[src/rtl/spi_cfg_sequencer.sv]
// Purpose : power-up engine that streams NUM_WORDS ROM words out over SPI mode 0, MSB first, then flags cfg_done.
// Latency : first cs_n fall 1+START_DLY+2 clk after por_done is seen; each frame holds cs_n low (2*WORD_W+1)*CLK_DIV clk.
// Backpressure: none; the ROM has a fixed 2-clk read latency and por_done low aborts to IDLE on the next edge.
module spi_cfg_sequencer #(
    parameter int CLK_DIV   = 4,
    parameter int WORD_W    = 24,
    parameter int NUM_WORDS = 16,
    parameter int ADDR_W    = 4,
    parameter int START_DLY = 100,
    parameter int GAP_CYC   = 8
) (
    input  logic              clk_i,
    input  logic              user_rst_i,
    input  logic              por_done_i,
    input  logic              cfg_restart_i,
    output logic [ADDR_W-1:0] rom_addr_o,
    input  logic [WORD_W-1:0] rom_data_i,
    output logic              spi_sclk_o,
    output logic              spi_cs_n_o,
    output logic              spi_mosi_o,
    output logic              cfg_busy_o,
    output logic              cfg_done_o
);

    // Half-period index: 0 is the cs_n setup phase, 1..2*WORD_W are the clocked half-periods.
    localparam int                HP_W      = $clog2(2 * WORD_W + 1);
    localparam logic [HP_W-1:0]   HP_LAST   = HP_W'(2 * WORD_W);
    localparam logic [HP_W-1:0]   HP_PENULT = HP_W'(2 * WORD_W - 1);
    localparam logic [ADDR_W-1:0] ADDR_LAST = ADDR_W'(NUM_WORDS - 1);
    localparam logic [31:0]       DLY_LAST  = 32'(START_DLY - 1);
    localparam logic [31:0]       GAP_LAST  = 32'(GAP_CYC - 1);
    localparam logic [31:0]       DIV_LAST  = 32'(CLK_DIV - 1);

    typedef enum logic [2:0] {
        S_IDLE,
        S_WAIT_DLY,
        S_FETCH,
        S_SHIFT,
        S_GAP,
        S_DONE
    } state_t;

    state_t              state_q;
    logic [31:0]         cnt_q;      // shared: settle delay, fetch phase, clock divider, gap
    logic [HP_W-1:0]     hp_q;
    logic [WORD_W-1:0]   shreg_q;
    logic [ADDR_W-1:0]   rom_addr_q;
    logic                sclk_q;
    logic                cs_n_q;
    logic                mosi_q;
    logic                busy_q;
    logic                done_q;

    // Sequencer FSM with every output registered; reset and por_done abort share one path.
    always_ff @(posedge clk_i) begin
        if (user_rst_i || (state_q != S_IDLE && !por_done_i)) begin
            state_q    <= S_IDLE;
            cnt_q      <= '0;
            hp_q       <= '0;
            shreg_q    <= '0;
            rom_addr_q <= '0;
            sclk_q     <= 1'b0;
            cs_n_q     <= 1'b1;
            mosi_q     <= 1'b0;
            busy_q     <= 1'b0;
            done_q     <= 1'b0;
        end else begin
            case (state_q)
                S_IDLE: begin
                    if (por_done_i) begin
                        state_q <= S_WAIT_DLY;
                        cnt_q   <= '0;
                        busy_q  <= 1'b1;
                    end
                end

                S_WAIT_DLY: begin
                    if (cnt_q == DLY_LAST) begin
                        state_q    <= S_FETCH;
                        cnt_q      <= '0;
                        rom_addr_q <= '0;
                    end else begin
                        cnt_q <= cnt_q + 32'd1;
                    end
                end

                // Two cycles: address settles into the ROM, then its registered data is captured.
                S_FETCH: begin
                    if (cnt_q == 32'd1) begin
                        state_q <= S_SHIFT;
                        cnt_q   <= '0;
                        hp_q    <= '0;
                        shreg_q <= rom_data_i;
                        mosi_q  <= rom_data_i[WORD_W-1];
                        cs_n_q  <= 1'b0;
                    end else begin
                        cnt_q <= cnt_q + 32'd1;
                    end
                end

                S_SHIFT: begin
                    if (cnt_q == DIV_LAST) begin
                        cnt_q <= '0;
                        if (hp_q == HP_LAST) begin
                            state_q <= S_GAP;
                            cs_n_q  <= 1'b1;
                            sclk_q  <= 1'b0;
                            mosi_q  <= 1'b0;
                        end else begin
                            hp_q   <= hp_q + HP_W'(1);
                            // Entering an odd half-period raises sclk; entering an even one drops it.
                            sclk_q <= ~hp_q[0];
                            // Falling edge: present the next bit, except after the final bit.
                            if (hp_q[0] && hp_q != HP_PENULT) begin
                                shreg_q <= shreg_q << 1;
                                mosi_q  <= shreg_q[WORD_W-2];
                            end
                        end
                    end else begin
                        cnt_q <= cnt_q + 32'd1;
                    end
                end

                S_GAP: begin
                    if (cnt_q == GAP_LAST) begin
                        cnt_q <= '0;
                        if (rom_addr_q == ADDR_LAST) begin
                            state_q <= S_DONE;
                            busy_q  <= 1'b0;
                            done_q  <= 1'b1;
                        end else begin
                            state_q    <= S_FETCH;
                            rom_addr_q <= rom_addr_q + ADDR_W'(1);
                        end
                    end else begin
                        cnt_q <= cnt_q + 32'd1;
                    end
                end

                // Restart skips the settle delay: supplies are already known good.
                S_DONE: begin
                    if (cfg_restart_i) begin
                        state_q    <= S_FETCH;
                        cnt_q      <= '0;
                        rom_addr_q <= '0;
                        busy_q     <= 1'b1;
                        done_q     <= 1'b0;
                    end
                end

                default: begin
                    state_q <= S_IDLE;
                end
            endcase
        end
    end

    assign rom_addr_o = rom_addr_q;
    assign spi_sclk_o = sclk_q;
    assign spi_cs_n_o = cs_n_q;
    assign spi_mosi_o = mosi_q;
    assign cfg_busy_o = busy_q;
    assign cfg_done_o = done_q;

endmodule

[config.mk]
export PLATFORM = asap7
export DESIGN_NAME = spi_cfg_sequencer
export DESIGN_NICKNAME = d
export VERILOG_FILES = /design/src/rtl/spi_cfg_sequencer.sv
export SDC_FILE = /design/constraint.sdc
export NUM_CORES = 1
export LEC_CHECK = 0
export ABC_AREA = 1
export BUFFER_PORTS_ARGS = -buffer_cell BUFx2_ASAP7_75t_R
export CAP_MARGIN = 5
export CORE_MARGIN = 2
export CORE_UTILIZATION = 43
export CORNER = TC
export DETAILED_ROUTE_END_ITERATION = 12
export PLACE_DENSITY = 0.71
export SLEW_MARGIN = 15
export SYNTH_ARGS = -nofsm -noshare
export SYNTH_HDL_FRONTEND = slang
export SYNTH_SLANG_ARGS = --single-unit
[constraint.sdc]
# times in ps, capacitances in fF
create_clock -name clk_i -period 303 [get_ports clk_i]
set_clock_uncertainty 15 [all_clocks]
set_input_delay 60.6 -clock clk_i [delete_from_list [all_inputs] [get_ports clk_i]]
set_output_delay 60.6 -clock clk_i [all_outputs]
set_load 3 [all_outputs]
# After elaboration in Yosys (flattened, before gate mapping)
# Index checks and enable logic that the tools add are counted.
# op_classes
muxes	49
n_addsub	3
eq_ne	24
n_reduce_logical	21
n_bitwise	1
# ops
op	n
2-to-1 mux 32 bit	6
case mux 32 bit (6 select lines)	1
2-to-1 mux 23 bit	4
case mux 23 bit (2 select lines)	1
adder 32 x 1 -> 32 bit, second input constant	1
equality test 32 x 1 -> 1 bit, second input constant	1
equality test 32 x 2 -> 1 bit, second input constant	1
equality test 32 x 3 -> 1 bit, second input constant	1
equality test 32 x 7 -> 1 bit, second input constant	1
2-to-1 mux 3 bit	8
!= test 2 bit, second input constant	11
2-to-1 mux 6 bit	3
case mux 3 bit (6 select lines)	1
2-to-1 mux 4 bit	4
AND reduction 4 bit	4
2-to-1 mux 1 bit	15
AND reduction 5 bit	3
case mux 4 bit (3 select lines)	1
case mux 6 bit (2 select lines)	1
nonzero test 3 bit	3
AND reduction 7 bit	1
adder 6 x 1 -> 6 bit, second input constant	1
equality test 3 x 2 -> 1 bit, second input constant	2
equality test 3 bit, second input constant	2
17 further kinds	21
# word_totals
ff_bits	73
input_bits	28
output_inout_bits	9

# Logic depth before layout (Yosys ltp)
# Gate-level depths: netlist of the first run.
# logic_depth
word_depth	6
ltp_mapped	11

# Worst setup path after synthesis of the first run
# Ideal clock, no wire load.
# synth_path
path_kind	reg-to-reg
from	reg state_q[0]
to	reg shreg_q[5]
path_stages_with_launch	11
period_less_slack_ps	351.0
setup_time_ps	21.6
required_ps	266.4
path_slack_ps	-48.0
arrival_time_ps	314.4
cell_sequence	DFFHQNx1 -> INVx4 -> AND3x2 -> BUFx12f -> INVx5 -> AOI21x1 -> NOR2x2 -> NAND2x2 -> BUFx12f -> OAI21x1 -> AOI21x1
# synth_via
elab_chain_cells	3
word_cells_on_any_way	12
classes_between	eq/ne: 6; mux: 1; reduce/logical: 5
# synth_rtl
element	line	text
from (decl)	43	state_t state_q;
from (signal assigned)	57	state_q <= S_IDLE;
from (signal assigned)	71	state_q <= S_WAIT_DLY;
from (signal assigned)	79	state_q <= S_FETCH;
equality test 3 x 2 -> 1 bit or nonzero test 3 bit (tied branches)	68, 56	
!= test 2 bit (no line), or another cell as far along	--	
AND reduction 5 bit (no line) or logical OR 1 bit (tied branches)	--	
to (signal assigned)	93	shreg_q <= rom_data_i;
to (signal assigned)	115	shreg_q <= shreg_q << 1;
to (decl)	46	logic [WORD_W-1:0] shreg_q;
# Parallel ways exist; a longest one is shown, timed or not.
# A chain may end at the register's enable or synchronous reset.

# Worst setup path in the final report of the first run
# layout_path
from	reg cnt_q[1]
to	reg shreg_q[14]
# layout_via
elab_chain_cells	3
word_cells_on_any_way	5
classes_between	eq/ne: 4; reduce/logical: 1
# layout_rtl
element	line	text
from (decl)	44	logic [31:0] cnt_q;
from (signal assigned)	83	cnt_q <= cnt_q + 32'd1;
from (signal assigned)	97	cnt_q <= cnt_q + 32'd1;
from (signal assigned)	120	cnt_q <= cnt_q + 32'd1;
equality test 32 x 2 -> 1 bit or equality test 32 x 1 -> 1 bit (tied branches)	102, 89	
!= test 2 bit (no line)	--	
AND reduction 5 bit (no line) *	--	
# Mark *: on every way between the ends. The rest lies on a longest branch, timed or not.

==> results of run 1 <==
## power by group through the flow
stage | Combinational, W | Sequential, W | Clock [W]
CTS | 0.000537 | 0.000355 | 0.000297
finish | 0.000553 | 0.000355 | 0.000294
global placement | 0.000521 | 0.000368 | 0
detailed placement | 0.000528 | 0.000368 | 0
global route | 0.000577 | 0.000357 | 0.000306
floorplan | 0.000430 | 0.000373 | 0
## area by class of cell
class                      count  area (um^2)  share of cell area [%]
tap                           98         2.86                    3.04
multi-input combinational    462         49.8                    53.1
clock buffer                  15         2.76                    2.93
inverter                      98         4.55                    4.84
timing repair buffer         137         12.6                    13.4
sequential                    73         21.3                    22.7
## state kept, by name (all words and copies together) (netlist names), 3 cells and up
register	count
shreg_q	23
cnt_q	32
hp_q	6
state_q	3
rom_addr_o	4
## cell families after synthesis
kind of cell / count (synthesis)
simple gates: 284
flops: 73
xor+xnor: 8
compound gates: 169
buf+inv: 130
## worst max-delay path by stage
stage                            start                  endpoint  slack [ps]  cells past startpoint
6_report         cnt_q[1]$_SDFFE_PP0P_  shreg_q[14]$_SDFFE_PP0P_          -3                     11
5_1_grt          cnt_q[1]$_SDFFE_PP0P_  shreg_q[14]$_SDFFE_PP0P_         -16                     11
4_1_cts          cnt_q[1]$_SDFFE_PP0P_  shreg_q[22]$_SDFFE_PP0P_          -4                     10
3_5_place_dp   state_q[0]$_SDFFE_PP0P_    cnt_q[23]$_SDFFE_PP0P_         -11                      9
3_3_place_gp   state_q[0]$_SDFFE_PP0P_    cnt_q[14]$_SDFFE_PP0P_          -8                      9
2_1_floorplan    cnt_q[1]$_SDFFE_PP0P_   shreg_q[5]$_SDFFE_PP0P_         -43                     11
## synth_stat cells, drive strengths merged
library cell and n:
INV 98, NAND2 78, DFFHQN 73, NOR2 63, AOI21 59, AND3 57, OAI21 48, AO21 43
NAND3 39, BUF 32, AND2 21, OA21 14, XOR2 7, NOR3 6, AND4 5, OR3 5
OR4 5, OR2 4, AOI211 3, AND5 1, AO22 1, AOI221 1, XNOR2 1
## critical path: stages, from the launching register on
cell,delay (ps)
DFFHQNx1_ASAP7_75t_R,73
NOR2x2_ASAP7_75t_R,20
INVx3_ASAP7_75t_R,13
NOR2x2_ASAP7_75t_R,13
NAND2x2_ASAP7_75t_R,17
NOR2x2_ASAP7_75t_R,12
AOI21x1_ASAP7_75t_R,26
NOR2x2_ASAP7_75t_R,24
NAND2x2_ASAP7_75t_R,21
BUFx6f_ASAP7_75t_R,28
OAI21x1_ASAP7_75t_R,14
AOI21x1_ASAP7_75t_R,13
## per-stage QoR
stage	TNS (ps)	setup WS (ps)
after global placement	-35.5	-7.99
after floorplan	-1084	-42.7
after CTS	-44.1	-4.27
after detailed placement	-146	-11.2
final	-40.3	-3.47
after global routing	-413	-16.4
## layout by cell type (no fill, tap or decap), types with 36 or more instances in the layout
| cell | instances |
|---|---|
| NAND3x1_ASAP7_75t_R | 37 |
| BUFx3_ASAP7_75t_R | 81 |
| BUFx2_ASAP7_75t_R | 36 |
| NOR2x1_ASAP7_75t_R | 54 |
| AOI21x1_ASAP7_75t_R | 59 |
| AND3x1_ASAP7_75t_R | 55 |
| DFFHQNx1_ASAP7_75t_R | 72 |
| NAND2x1_ASAP7_75t_R | 69 |
| AO21x1_ASAP7_75t_R | 42 |
| INVx1_ASAP7_75t_R | 88 |
| OAI21x1_ASAP7_75t_R | 48 |
## what timing repair did
item | in CTS | in global routing
setup endpoints to repair | 38 | 46
setup buffers | 2 | 7
pin swaps | 2 | 23
gates cloned | 0 | 1
gates resized for setup | 4 | 17
## metal layers
metal / vias to the layer above / track usage, % / routed length (um)
M3: 225 / 13.8 / 836
M6: 0 / 0 / 0
M1: 2402 / - / -
M4: 34 / 1.57 / 103
M5: 0 / 1.91 / 44
M2: 3187 / 13.5 / 592
M7: - / 0 / 0
==> results, run 1 <==
- The flow ran to the end, but the final reports show violations.
- The final reports fail on setup timing.
- The critical path is of the flip-flop to flip-flop type.
- The parity-gate share of the synthesized area counting xor and xnor cells is 1.66%.
- The count of final hold-check violations came to 0.
- For flop-to-flop paths, the worst setup slack is -3 ps.
- At the worst endpoint, the arrival time is 343 ps.
- Input and output buffers added on the ports amount to 36.
- The DRC violation total after the first TritonRoute iteration is 83.
- Data on the critical path is required at its endpoint by 339 ps.
- For this design the ratio of total power to cell area is 12800 mW/mm^2.
- The gate count of the mapped netlist is 664.
- The die width is 17.4 um.
- Routability-driven placement finished with a final weighted congestion of 0.555.
- In this run, CTS created clock tree buffers numbering 9.
- After detailed routing, the number of remaining DRC violations is 0.
- The buffer levels on the longest clock path is 2.
- The count of nets left with antenna violations once routing finished came out at 0.
- Setup repair after global routing could not meet its margin everywhere.
- For this run, the number of Yosys warnings is 1.
- The internal portion of the total power is 0.000732 W.
- The via count of the first global-routing pass is 5685.
- Across the VDD grid, the largest voltage drop is 6.09 mV.
- Of the total synthesized cell area, the portion taken by full adders, half adders and majority gates is 0%.
- The final period demand of the worst path is 306 ps.
- For this configuration, the core starts out at a cell density of 43.9%.
- The worst hold slack is 26.1 ps.
- Pin placement for this block handled 37 I/O pins.
- The count of antenna diodes in the layout is 0.
- For hold timing, the worst endpoint is shreg_q[0]$_SDFFE_PP0P_.
- Sequential cells account for 29.6% of the total power.
- After synthesis, the largest family of logic cells by area is simple AND/OR/NAND/NOR gates.
- The capturing element type of the critical path is a flip-flop.
- The max-cap violation count is 0.
- Summing the areas of all compound-gate instances in the mapped netlist gives 23.9% of the synthesized area.
- The sink count of the clock tree is 73.
- For this block, the routed nets add up to 1580 um of wire.
- Entering global routing, the biggest net connects 29 pins.
- Counting the fill cells in the layout gives 863.
- The number of cells traversed by the worst register-to-register path is 11.
- The floorplan row count is 49.
- The wire length of the first global-routing pass is 2590 um.
- From bottom edge to top edge, the die measures 17.4 um.
- The type of element launching the critical path is a flip-flop.
- The largest area contributor in the netlist is DFFHQNx1_ASAP7_75t_R.
- The final count of pins violating max slew was 0.
- The fraction of the cycle the final worst path needs is 101%.
- The post-place instance area is 89.4 um^2.
- The highest achievable clock rate is 3260 MHz.
- The average footprint of a synthesized cell is 0.117 um^2.
- Clock-pin slew was measured on the worst setup and hold paths at 27 ps.
- The post-synthesis simple-gate area fraction is 37.1%.
- After detailed routing, the average wire length per cell comes to 1.78 um.
- The H-tree was split into 3 levels.
- The power share of the combinational group is 46.0%.
- The switching component of the power is 0.000470 W.
- Global routing used 6.40% of the available tracks across all layers.
- The vias after detailed routing is 5848.
- The static power due to leakage is 94.7 nW.
- The final setup slack of the worst path is -3.47 ps.
- The worst register-to-register path ends at shreg_q[14]$_SDFFE_PP0P_.
- The final layout net count is 809.
- The floorplan die area is 304 um^2.
- Summing the sequential cell areas from Yosys gives 27.5% of the chip area.
- The min-delay analysis places its worst path in the category primary input to flip-flop.
- For this run, the number of standard cells in the final layout without fillers is 883.
- The clock share of power is 24.4%.
- Clock latency on the worst-skew pair, taken at its later pin, is 65 ps.
- TritonCTS built the clock tree.
- The setup-violating endpoint count in the final report is 22.
- The HPWL after detailed placement is 1210 um.
- For this run the aggregate overflow at the end of global routing stands at 0.
- The relative slew slack is 72.1%.
- The share of final-layout standard cells stronger than drive strength 1 is 29.9%.
- For the pin with the worst max-slew slack, the measured transition is 89.3 ps.
- The reg-to-reg startpoint is cnt_q[1]$_SDFFE_PP0P_.
- The area of the core is 176 um^2.
- When the netlist entered floorplanning its net count stood at 692.
- The hold buffer count at cts is 0.
- The worst hold path begins at rom_data_i[0].
- Ranked by total cell area, the synthesized netlist is headed by DFFHQNx1_ASAP7_75t_R 27%, AOI21x1_ASAP7_75t_R 8.9%, NAND2x1_ASAP7_75t_R 8.5%.
- Before antenna repair, the detailed router went through 3 iterations.
- After synthesis the cells add up to 77.5 um^2.
- The total non-filler cell area in the finished layout is 93.9 um^2.
- The switching power share of the total is 39.1%.
- The area added between synthesis and finish is 21.2%.
- The synthesized design devotes to its leading area cell type 27.5% of total area.
- The netlist uses 34 different library cells.
- The final standard cell utilization of the core is 53.2%.
- The root buffer selected by CTS is BUFx4_ASAP7_75t_R.
- Total power for the finished layout comes to 0.00120 W.
- Using the TritonRoute via totals, the vias-per-cell ratio works out to 6.62.
- The count of cells along the worst hold path is 4.
- Including well taps, the total number of placed cells is 859.
- The synthesized flop and latch total is 73.
- In this run the worst path has a maximum fanout of 12.
Power figures use the tool's default switching activity.
==> run 2, diff against run 1 <==
--- a/config.mk
+++ b/config.mk
@@ -6,13 +6,13 @@
 export NUM_CORES = 1
 export LEC_CHECK = 0
 export ABC_AREA = 1
-export BUFFER_PORTS_ARGS = -buffer_cell BUFx2_ASAP7_75t_R
+export BUFFER_PORTS_ARGS = -buffer_cell BUFx4_ASAP7_75t_R
 export CAP_MARGIN = 5
 export CORE_MARGIN = 2
-export CORE_UTILIZATION = 43
+export CORE_UTILIZATION = 35
 export CORNER = TC
 export DETAILED_ROUTE_END_ITERATION = 12
-export PLACE_DENSITY = 0.71
+export PLACE_DENSITY = 0.62
 export SLEW_MARGIN = 15
 export SYNTH_ARGS = -nofsm -noshare
 export SYNTH_HDL_FRONTEND = slang
==> results, run 2 (same netlist as run 1, synthesis figures left out) <==
- The floorplan row count is 54 (+10%).
- The H-tree depth is 3 (unchanged).
- The starting density of the core is 35.9% (-8.0 points).
- STA classifies the critical path endpoint as a flip-flop.
- The checks that failed: setup timing.
- The wire length of the first global-routing pass is 2560 um (-0.89%).
- The highest achievable clock rate is 3210 MHz (-1.6%).
- The slew at the pin with the worst max-slew slack was 90.4 ps (+1.12 ps).
- The tree is rooted in a BUFx4_ASAP7_75t_R.
- Leaving out fill and tap cells, the most frequent cells in the layout are 93 x BUFx3_ASAP7_75t_R, 87 x INVx1_ASAP7_75t_R, 72 x DFFHQNx1_ASAP7_75t_R.
- The worst hold slack came to 30.4 ps (+4.37 ps).
- In this run the most critical hold path is launched from rom_data_i[8].
- The buffer levels on the longest clock path was 2 (unchanged).
- The setup slack on the worst flop-to-flop path is -8 ps (-5 ps).
- The ratio of routed vias to standard cells came to 6.31 (-4.8%).
- The setup-violating endpoint count in the final report is 27 (+23%).
- The endpoint arrival time on the critical path is 349 ps (+6 ps).
- The required time of the critical path came to 340 ps (about the same).
- The number of nets with antenna violations after routing is 0 (unchanged).
- The routability congestion estimate is 0.554 (-0.16%).
- The power share of the combinational group is 50.2% (+4.2 points).
- The final period demand of the worst path is 311 ps (+4.92 ps).
- The DRC violation total after the first TritonRoute iteration is 116 (+40%).
- The reg-to-reg startpoint is cnt_q[0]$_SDFFE_PP0P_.
- The number of inserted filler cells in the final layout is 1110 (+29%).
- The share of final-layout standard cells stronger than drive strength 1 came to 31.3% (+1.4 points).
- The HPWL after detailed placement is 1170 um (-3.3%).
- The final count of pins violating max slew is 0 (unchanged).
- The final layout net count is 821 (+1.5%).
- The register clock-pin slew on the reported worst setup and hold paths is 32 ps (+5 ps).
- The run finished, with violations left.
- The total non-filler cell area in the finished layout is 96.1 um^2 (+2.3%).
- The switching power share of the total is 42.3% (+3.2 points).
- The die width is 18.9 um (+8.4%).
- The global routing usage summed across all routing layers is 5.38% (-1.0 points).
- The number of cells traversed by the worst register-to-register path is 11 (unchanged).
- The via count of the first global-routing pass is 5408 (-4.9%).
- The setup TNS after final layout is -133 ps (-92.5 ps).
- The count of input and output buffers is 36 (unchanged).
- The routed wirelength normalized by instance count is 1.71 um (-4.3%).
- The largest registers in the layout are cnt_q x32, shreg_q x23, hp_q x6.
- The largest net degree at the start of global routing is 35 (+21%).
- Setup repair after global routing could not meet its margin everywhere.
- The post-place instance area is 91.7 um^2 (+2.5%).
- The residual DRC count is 0 (unchanged).
- The count of final hold-check violations is 0 (unchanged).
- The switching component of the power is 0.000497 W (+5.9%).
- The sum of routed wire length over all layers is 1550 um (-1.8%).
- The count of cells along the worst hold path is 4 (unchanged).
- The final setup slack of the worst path is -8.39 ps (-4.92 ps).
- The most common cell after layout, fill and taps aside is BUFx3_ASAP7_75t_R.
- The endpoint of the most critical register-to-register path is shreg_q[3]$_SDFFE_PP0P_.
- The worst hold path belongs to the class primary input to flip-flop.
- The die boundary height is 18.9 um (+8.4%).
- The clock share of power came to 19.5% (-4.9 points).
- The aggregate global routing overflow is 0 (unchanged).
- The worst ir drop on vdd is 4.17 mV (-32%).
- The power per unit of standard cell area is 12200 mW/mm^2 (-4.3%).
- Relative to the synthesized area, the layout overhead comes to 24.1%.
- The relative slew slack is 71.7% (-0.35 points).
- The number of detailed-route iterations in the first pass is 2 (-1).
- The register bank with the most flops is cnt_q.
- The max-cap violation count came to 0 (unchanged).
- The CTS tree is done.
- The floorplan die area is 356 um^2 (+17%).
- The count of antenna diodes in the layout is 0 (unchanged).
- The worst min-delay path endpoint is shreg_q[8]$_SDFFE_PP0P_.
- The relative contribution of sequential cells to total power is 30.3% (+0.7 points).
- The number of buffers created by CTS is 9 (unchanged).
- The fraction of the cycle the final worst path needs is 103% (+1.6 points).
- The type of element launching the critical path is a flip-flop.
- The latest clock arrival within the worst-skew pair is 67 ps (+2 ps).
- The sink count of the clock tree is 73 (unchanged).
- The vias after detailed routing was 5713 (-2.3%).
- The number of flip-flops in the largest register came to 32 (unchanged).
- The count of pins on the block boundary is 37 (unchanged).
- The area of the core is 216 um^2 (+22%).
- The cell-internal power was 0.000679 W (-7.2%).
- The static power due to leakage is 98.1 nW (+3.6%).
- The kind of critical path is flip-flop to flip-flop.
- The maximum net fanout on the critical path is 11 (-1).
-- run 2: changes by cell type in the layout (fill, tap and decap cells not counted), sizes merged --
cell,before,now
BUF,152,160
INV,98,103
CKINVDC,0,1
NOR2,64,63
-- run 2: final cells by class --
cell class | instances | area [um^2] | share of cell area (%)
Clock buffer | 10 | 1.36 | 1.41
Sequential cell | 73 | 21.3 | 22.2
Inverter | 98 | 4.56 | 4.75
Multi-Input combinational cell | 461 | 49.9 | 51.9
Clock inverter | 6 | 0.875 | 0.910
Timing Repair Buffer | 150 | 15.0 | 15.6
Tap cell | 108 | 3.15 | 3.28
-- run 2: what timing repair did --
item / 4_1_cts / 5_1_grt
gates cloned: 1 / 0
endpoints found under the setup margin: 37 / 52
pin swaps: 7 / 17
hold buffers: 0 / 0
setup buffers: 3 / 7
hold endpoints to repair: 0 / 0
resized for setup: 3 / 18
-- run 2: critical path: stages, from the launching register on --
cell                  delay, ps
DFFHQNx1_ASAP7_75t_R         72
INVx1_ASAP7_75t_R            21
NAND2x1_ASAP7_75t_R          17
NOR2x1_ASAP7_75t_R           14
NAND2x1_ASAP7_75t_R          14
NOR2x1_ASAP7_75t_R           13
AOI21x1_ASAP7_75t_R          27
NOR2x2_ASAP7_75t_R           24
NAND2x2_ASAP7_75t_R          22
BUFx6f_ASAP7_75t_R           28
OAI21x1_ASAP7_75t_R          13
AOI21x1_ASAP7_75t_R          13
-- run 2: how the worst max path moves through the flow --
stage / start / to / slack [ps]
finish: cnt_q[0]$_SDFFE_PP0P_ / shreg_q[3]$_SDFFE_PP0P_ / -8
detailed placement: cnt_q[0]$_SDFFE_PP0P_ / shreg_q[21]$_SDFFE_PP0P_ / -5
global route: cnt_q[0]$_SDFFE_PP0P_ / shreg_q[3]$_SDFFE_PP0P_ / -23
global placement: cnt_q[1]$_SDFFE_PP0P_ / shreg_q[20]$_SDFFE_PP0P_ / -4
floorplan: cnt_q[1]$_SDFFE_PP0P_ / shreg_q[5]$_SDFFE_PP0P_ / -43
CTS: cnt_q[0]$_SDFFE_PP0P_ / shreg_q[3]$_SDFFE_PP0P_ / -5
-- run 2: power by group through the flow --
stage / logic [W] / registers (W) / clock network, W
after floorplan: 0.000430 / 0.000373 / 0
after detailed placement: 0.000547 / 0.000371 / 0
after CTS: 0.000564 / 0.000357 / 0.000232
final: 0.000590 / 0.000357 / 0.000229
after global placement: 0.000548 / 0.000371 / 0
after global routing: 0.000620 / 0.000358 / 0.000242
-- run 2: routing by layer --
| layer | track usage (%) | wire (um) | part of all wire, % |
|---|---|---|---|
| M7 | 0 | 0 | 0 |
| M6 | 0 | 0 | 0 |
| M5 | 1.13 | 26 | 1.7 |
| M4 | 1.29 | 81 | 5.2 |
| M3 | 10.4 | 739 | 48 |
| M2 | 13.2 | 699 | 45 |
-- run 2: stage by stage --
| step | total power, W | util (%) | worst slack [ps] | instances |
|---|---|---|---|---|
| after global routing | 0.00122 | 44.6 | -22.8 | 906 |
| after floorplan | 0.000802 | - | -42.7 | 664 |
| after global placement | 0.000919 | 42.5 | -4.39 | 879 |
| after CTS | 0.00115 | 43.8 | -5.01 | 899 |
| final | 0.00118 | 44.6 | -8.39 | 906 |
| after detailed placement | 0.000918 | 42.5 | -5.27 | 879 |
==> run 3, diff against run 2 <==
--- a/config.mk
+++ b/config.mk
@@ -8,6 +8,7 @@
 export ABC_AREA = 1
 export BUFFER_PORTS_ARGS = -buffer_cell BUFx4_ASAP7_75t_R
 export CAP_MARGIN = 5
+export CORE_ASPECT_RATIO = 1.1
 export CORE_MARGIN = 2
 export CORE_UTILIZATION = 35
 export CORNER = TC
==> results, run 3 (same netlist as run 1, synthesis figures left out) <==
- The run finished, with violations left.
- The final reports fail on setup timing.
- The static power due to leakage is 99.8 nW (+1.7%).
- The number of nets with antenna violations after routing is 0 (unchanged).
- The path type of the worst min-delay path is primary input to flip-flop.
- The final count of pins violating max slew was 0 (unchanged).
- The delay of the slowest cell on the worst path came to 72 ps (about the same).
- The sink count of the clock tree is 73 (unchanged).
- The count of input and output buffers is 36 (unchanged).
- The starting density of the core is 35.7% (-0.20 points).
- The setup-violating endpoint count in the final report is 25 (-7.4%).
- More flip-flops sit in one register than any other, and that register is cnt_q.
- The count of pins on the block boundary is 37 (unchanged).
- The routed wirelength normalized by instance count came to 1.71 um (about the same).
- The count of antenna diodes in the layout is 0 (unchanged).
- The routability congestion estimate was 0.549 (-0.97%).
- The final setup slack of the worst path is -6.98 ps (+1.41 ps).
- The die width is 18.2 um (-3.7%).
- Leaving out fill and tap cells, the most frequent cell in the layout is BUFx3_ASAP7_75t_R.
- The number of inserted filler cells in the final layout was 1170 (+5.4%).
- The worst ir drop on vdd is 4.65 mV (+12%).
- STA classifies the critical path startpoint as a flip-flop.
- The final layout net count is 823 (+0.24%).
- The total non-filler cell area in the finished layout is 96.9 um^2 (+0.79%).
- The max-cap violation count is 0 (unchanged).
- The sum of routed wire length over all layers is 1560 um (+0.97%).
- The slowest stage of the critical path belongs to the cell DFFHQNx1_ASAP7_75t_R.
- The DRC violation total after the first TritonRoute iteration is 68 (-41%).
- The top cell types in the final layout, fill and taps aside, are 91 x BUFx3_ASAP7_75t_R, 88 x INVx1_ASAP7_75t_R, 72 x DFFHQNx1_ASAP7_75t_R.
- By instance count, the cell type seen most on the critical path is NOR2x2_ASAP7_75t_R.
- The wire length of the first global-routing pass is 2530 um (-1.2%).
- The via count of the first global-routing pass is 5283 (-2.3%).
- The number of flip-flops in the largest register came to 32 (unchanged).
- In the final layout, the registers with the most flip-flops are cnt_q x32, shreg_q x23, hp_q x6.
- The vias after detailed routing came to 5744 (+0.54%).
- The number of detailed-route iterations in the first pass came to 4 (+2).
- The area of the core is 217 um^2 (+0.55%).
- The required time of the critical path is 349 ps (+8 ps).
- The floorplan die area is 357 um^2 (about the same).
- The endpoint arrival time on the critical path is 356 ps (+7 ps).
- The critical path goes through NOR2x2 > INVx3 > NOR2x2 > NAND2x2 > NOR2x2 > AOI21x1 > NOR3x1 > BUFx6f > NAND3x1 > AOI21x1.
- TritonCTS built the clock tree.
- The power per unit of standard cell area is 12800 mW/mm^2 (+4.2%).
- The ratio of routed vias to standard cells came to 6.28 (-0.34%).
- The residual DRC count is 0 (unchanged).
- The tree is rooted in a BUFx4_ASAP7_75t_R.
- The count of non-filler cells in the finished layout was 914 (+0.88%).
- Relative to the synthesized area, the layout overhead comes to 25.0%.
- The register clock-pin slew on the reported worst setup and hold paths is 29 ps (-2 ps).
- The capturing element type of the critical path is a flip-flop.
- The global routing usage summed across all routing layers is 5.42% (+0.040 points).
- The HPWL after detailed placement came to 1200 um (+2.3%).
- The buffer levels on the longest clock path came to 2 (unchanged).
- The highest achievable clock rate came to 3230 MHz (+0.45%).
- The H-tree depth was 3 (unchanged).
- The floorplan row count is 57 (+5.6%).
- The number of buffers created by CTS is 9 (unchanged).
- The setup slack after placement is -6.24 ps (-0.973 ps).
- The die boundary height is 19.6 um (+3.9%).
- The slew at the pin with the worst max-slew slack is 76.0 ps (-14.4 ps).
- The share of final-layout standard cells stronger than drive strength 1 was 31.8% (+0.42 points).
- The maximum net fanout on the critical path is 12 (+1).
- The largest net degree at the start of global routing came to 27 (-23%).
- The critical path is of the flip-flop to flip-flop type.
- The relative slew slack is 76.2% (+4.5 points).
- The fraction of the cycle the final worst path needs is 102% (-0.47 points).
- The aggregate global routing overflow is 0 (unchanged).
- The post-place instance area is 92.2 um^2 (+0.51%).
- The latest clock arrival within the worst-skew pair came to 67 ps (about the same).
- The post-placement cell count came to 885 (+0.68%).
- The worst hold slack came to 32.4 ps (+1.98 ps).
- The count of final hold-check violations is 0 (unchanged).
- Setup repair after global routing could not meet its margin everywhere.
- The final period demand of the worst path is 310 ps (-1.41 ps).
## run 3: final timing paths
check,to,depth (start not counted),slack (ps),startpoint
worst min-delay path,shreg_q[11]$_SDFFE_PP0P_,4,32,rom_data_i[11]
worst max-delay path,shreg_q[3]$_SDFFE_PP0P_,10,-7,cnt_q[1]$_SDFFE_PP0P_
worst max register to register,shreg_q[3]$_SDFFE_PP0P_,10,-7,cnt_q[1]$_SDFFE_PP0P_
worst min register to register,shreg_q[17]$_SDFFE_PP0P_,3,48,shreg_q[17]$_SDFFE_PP0P_
## run 3: layout make-up
class                      instances  area [um^2]  share of cell area [%]
tap                              114         3.32                    3.43
multi-input combinational        461         49.8                    51.4
inverter                          98         4.55                    4.69
clock buffer                      12         2.23                    2.30
sequential                        73         21.3                    22.0
timing repair buffer             152         15.3                    15.7
clock inverter                     4        0.408                   0.421
## run 3: per-layer routing
metal	share of wire (%)	up-vias	global-route usage, %	wire (um)
M7	0	-	0	0
M2	43	3087	12.9	669
M5	1.8	0	1.24	28
M1	-	2430	-	-
M6	0	0	0	0
M4	5.8	29	1.17	90
M3	50	198	10.9	774
## run 3: metrics by stage
step / setup TNS, ps / utilization [%] / power, W
CTS: -35.5 / 43.9 / 0.00121
global route: -531 / 44.7 / 0.00128
global placement: -54.8 / 42.5 / 0.000928
detailed placement: -130 / 42.5 / 0.000929
floorplan: -1084 / - / 0.000802
finish: -108 / 44.7 / 0.00124
## run 3: report_power, final
part,internal [W],switching (W)
combinational,0.000242,0.000356
clock,0.000160,0.000123
sequential,0.000342,0.0000133
## run 3: what timing repair did
item                       4_1_cts  5_1_grt
resized for setup                3       19
setup endpoints to repair       28       55
pin swaps                        3       33
cloned                           0        1
hold endpoints to repair         0        0
setup buffers                    3       12
hold buffers                     0        0
## run 3: critical path, delay by kind of cell (launching register included)
kind                   cells  cell delay, ps
buffers and inverters      2              50
AOI/OAI and AO/OA          2              38
and+or+nand+nor            6             122
DFF                        1              72
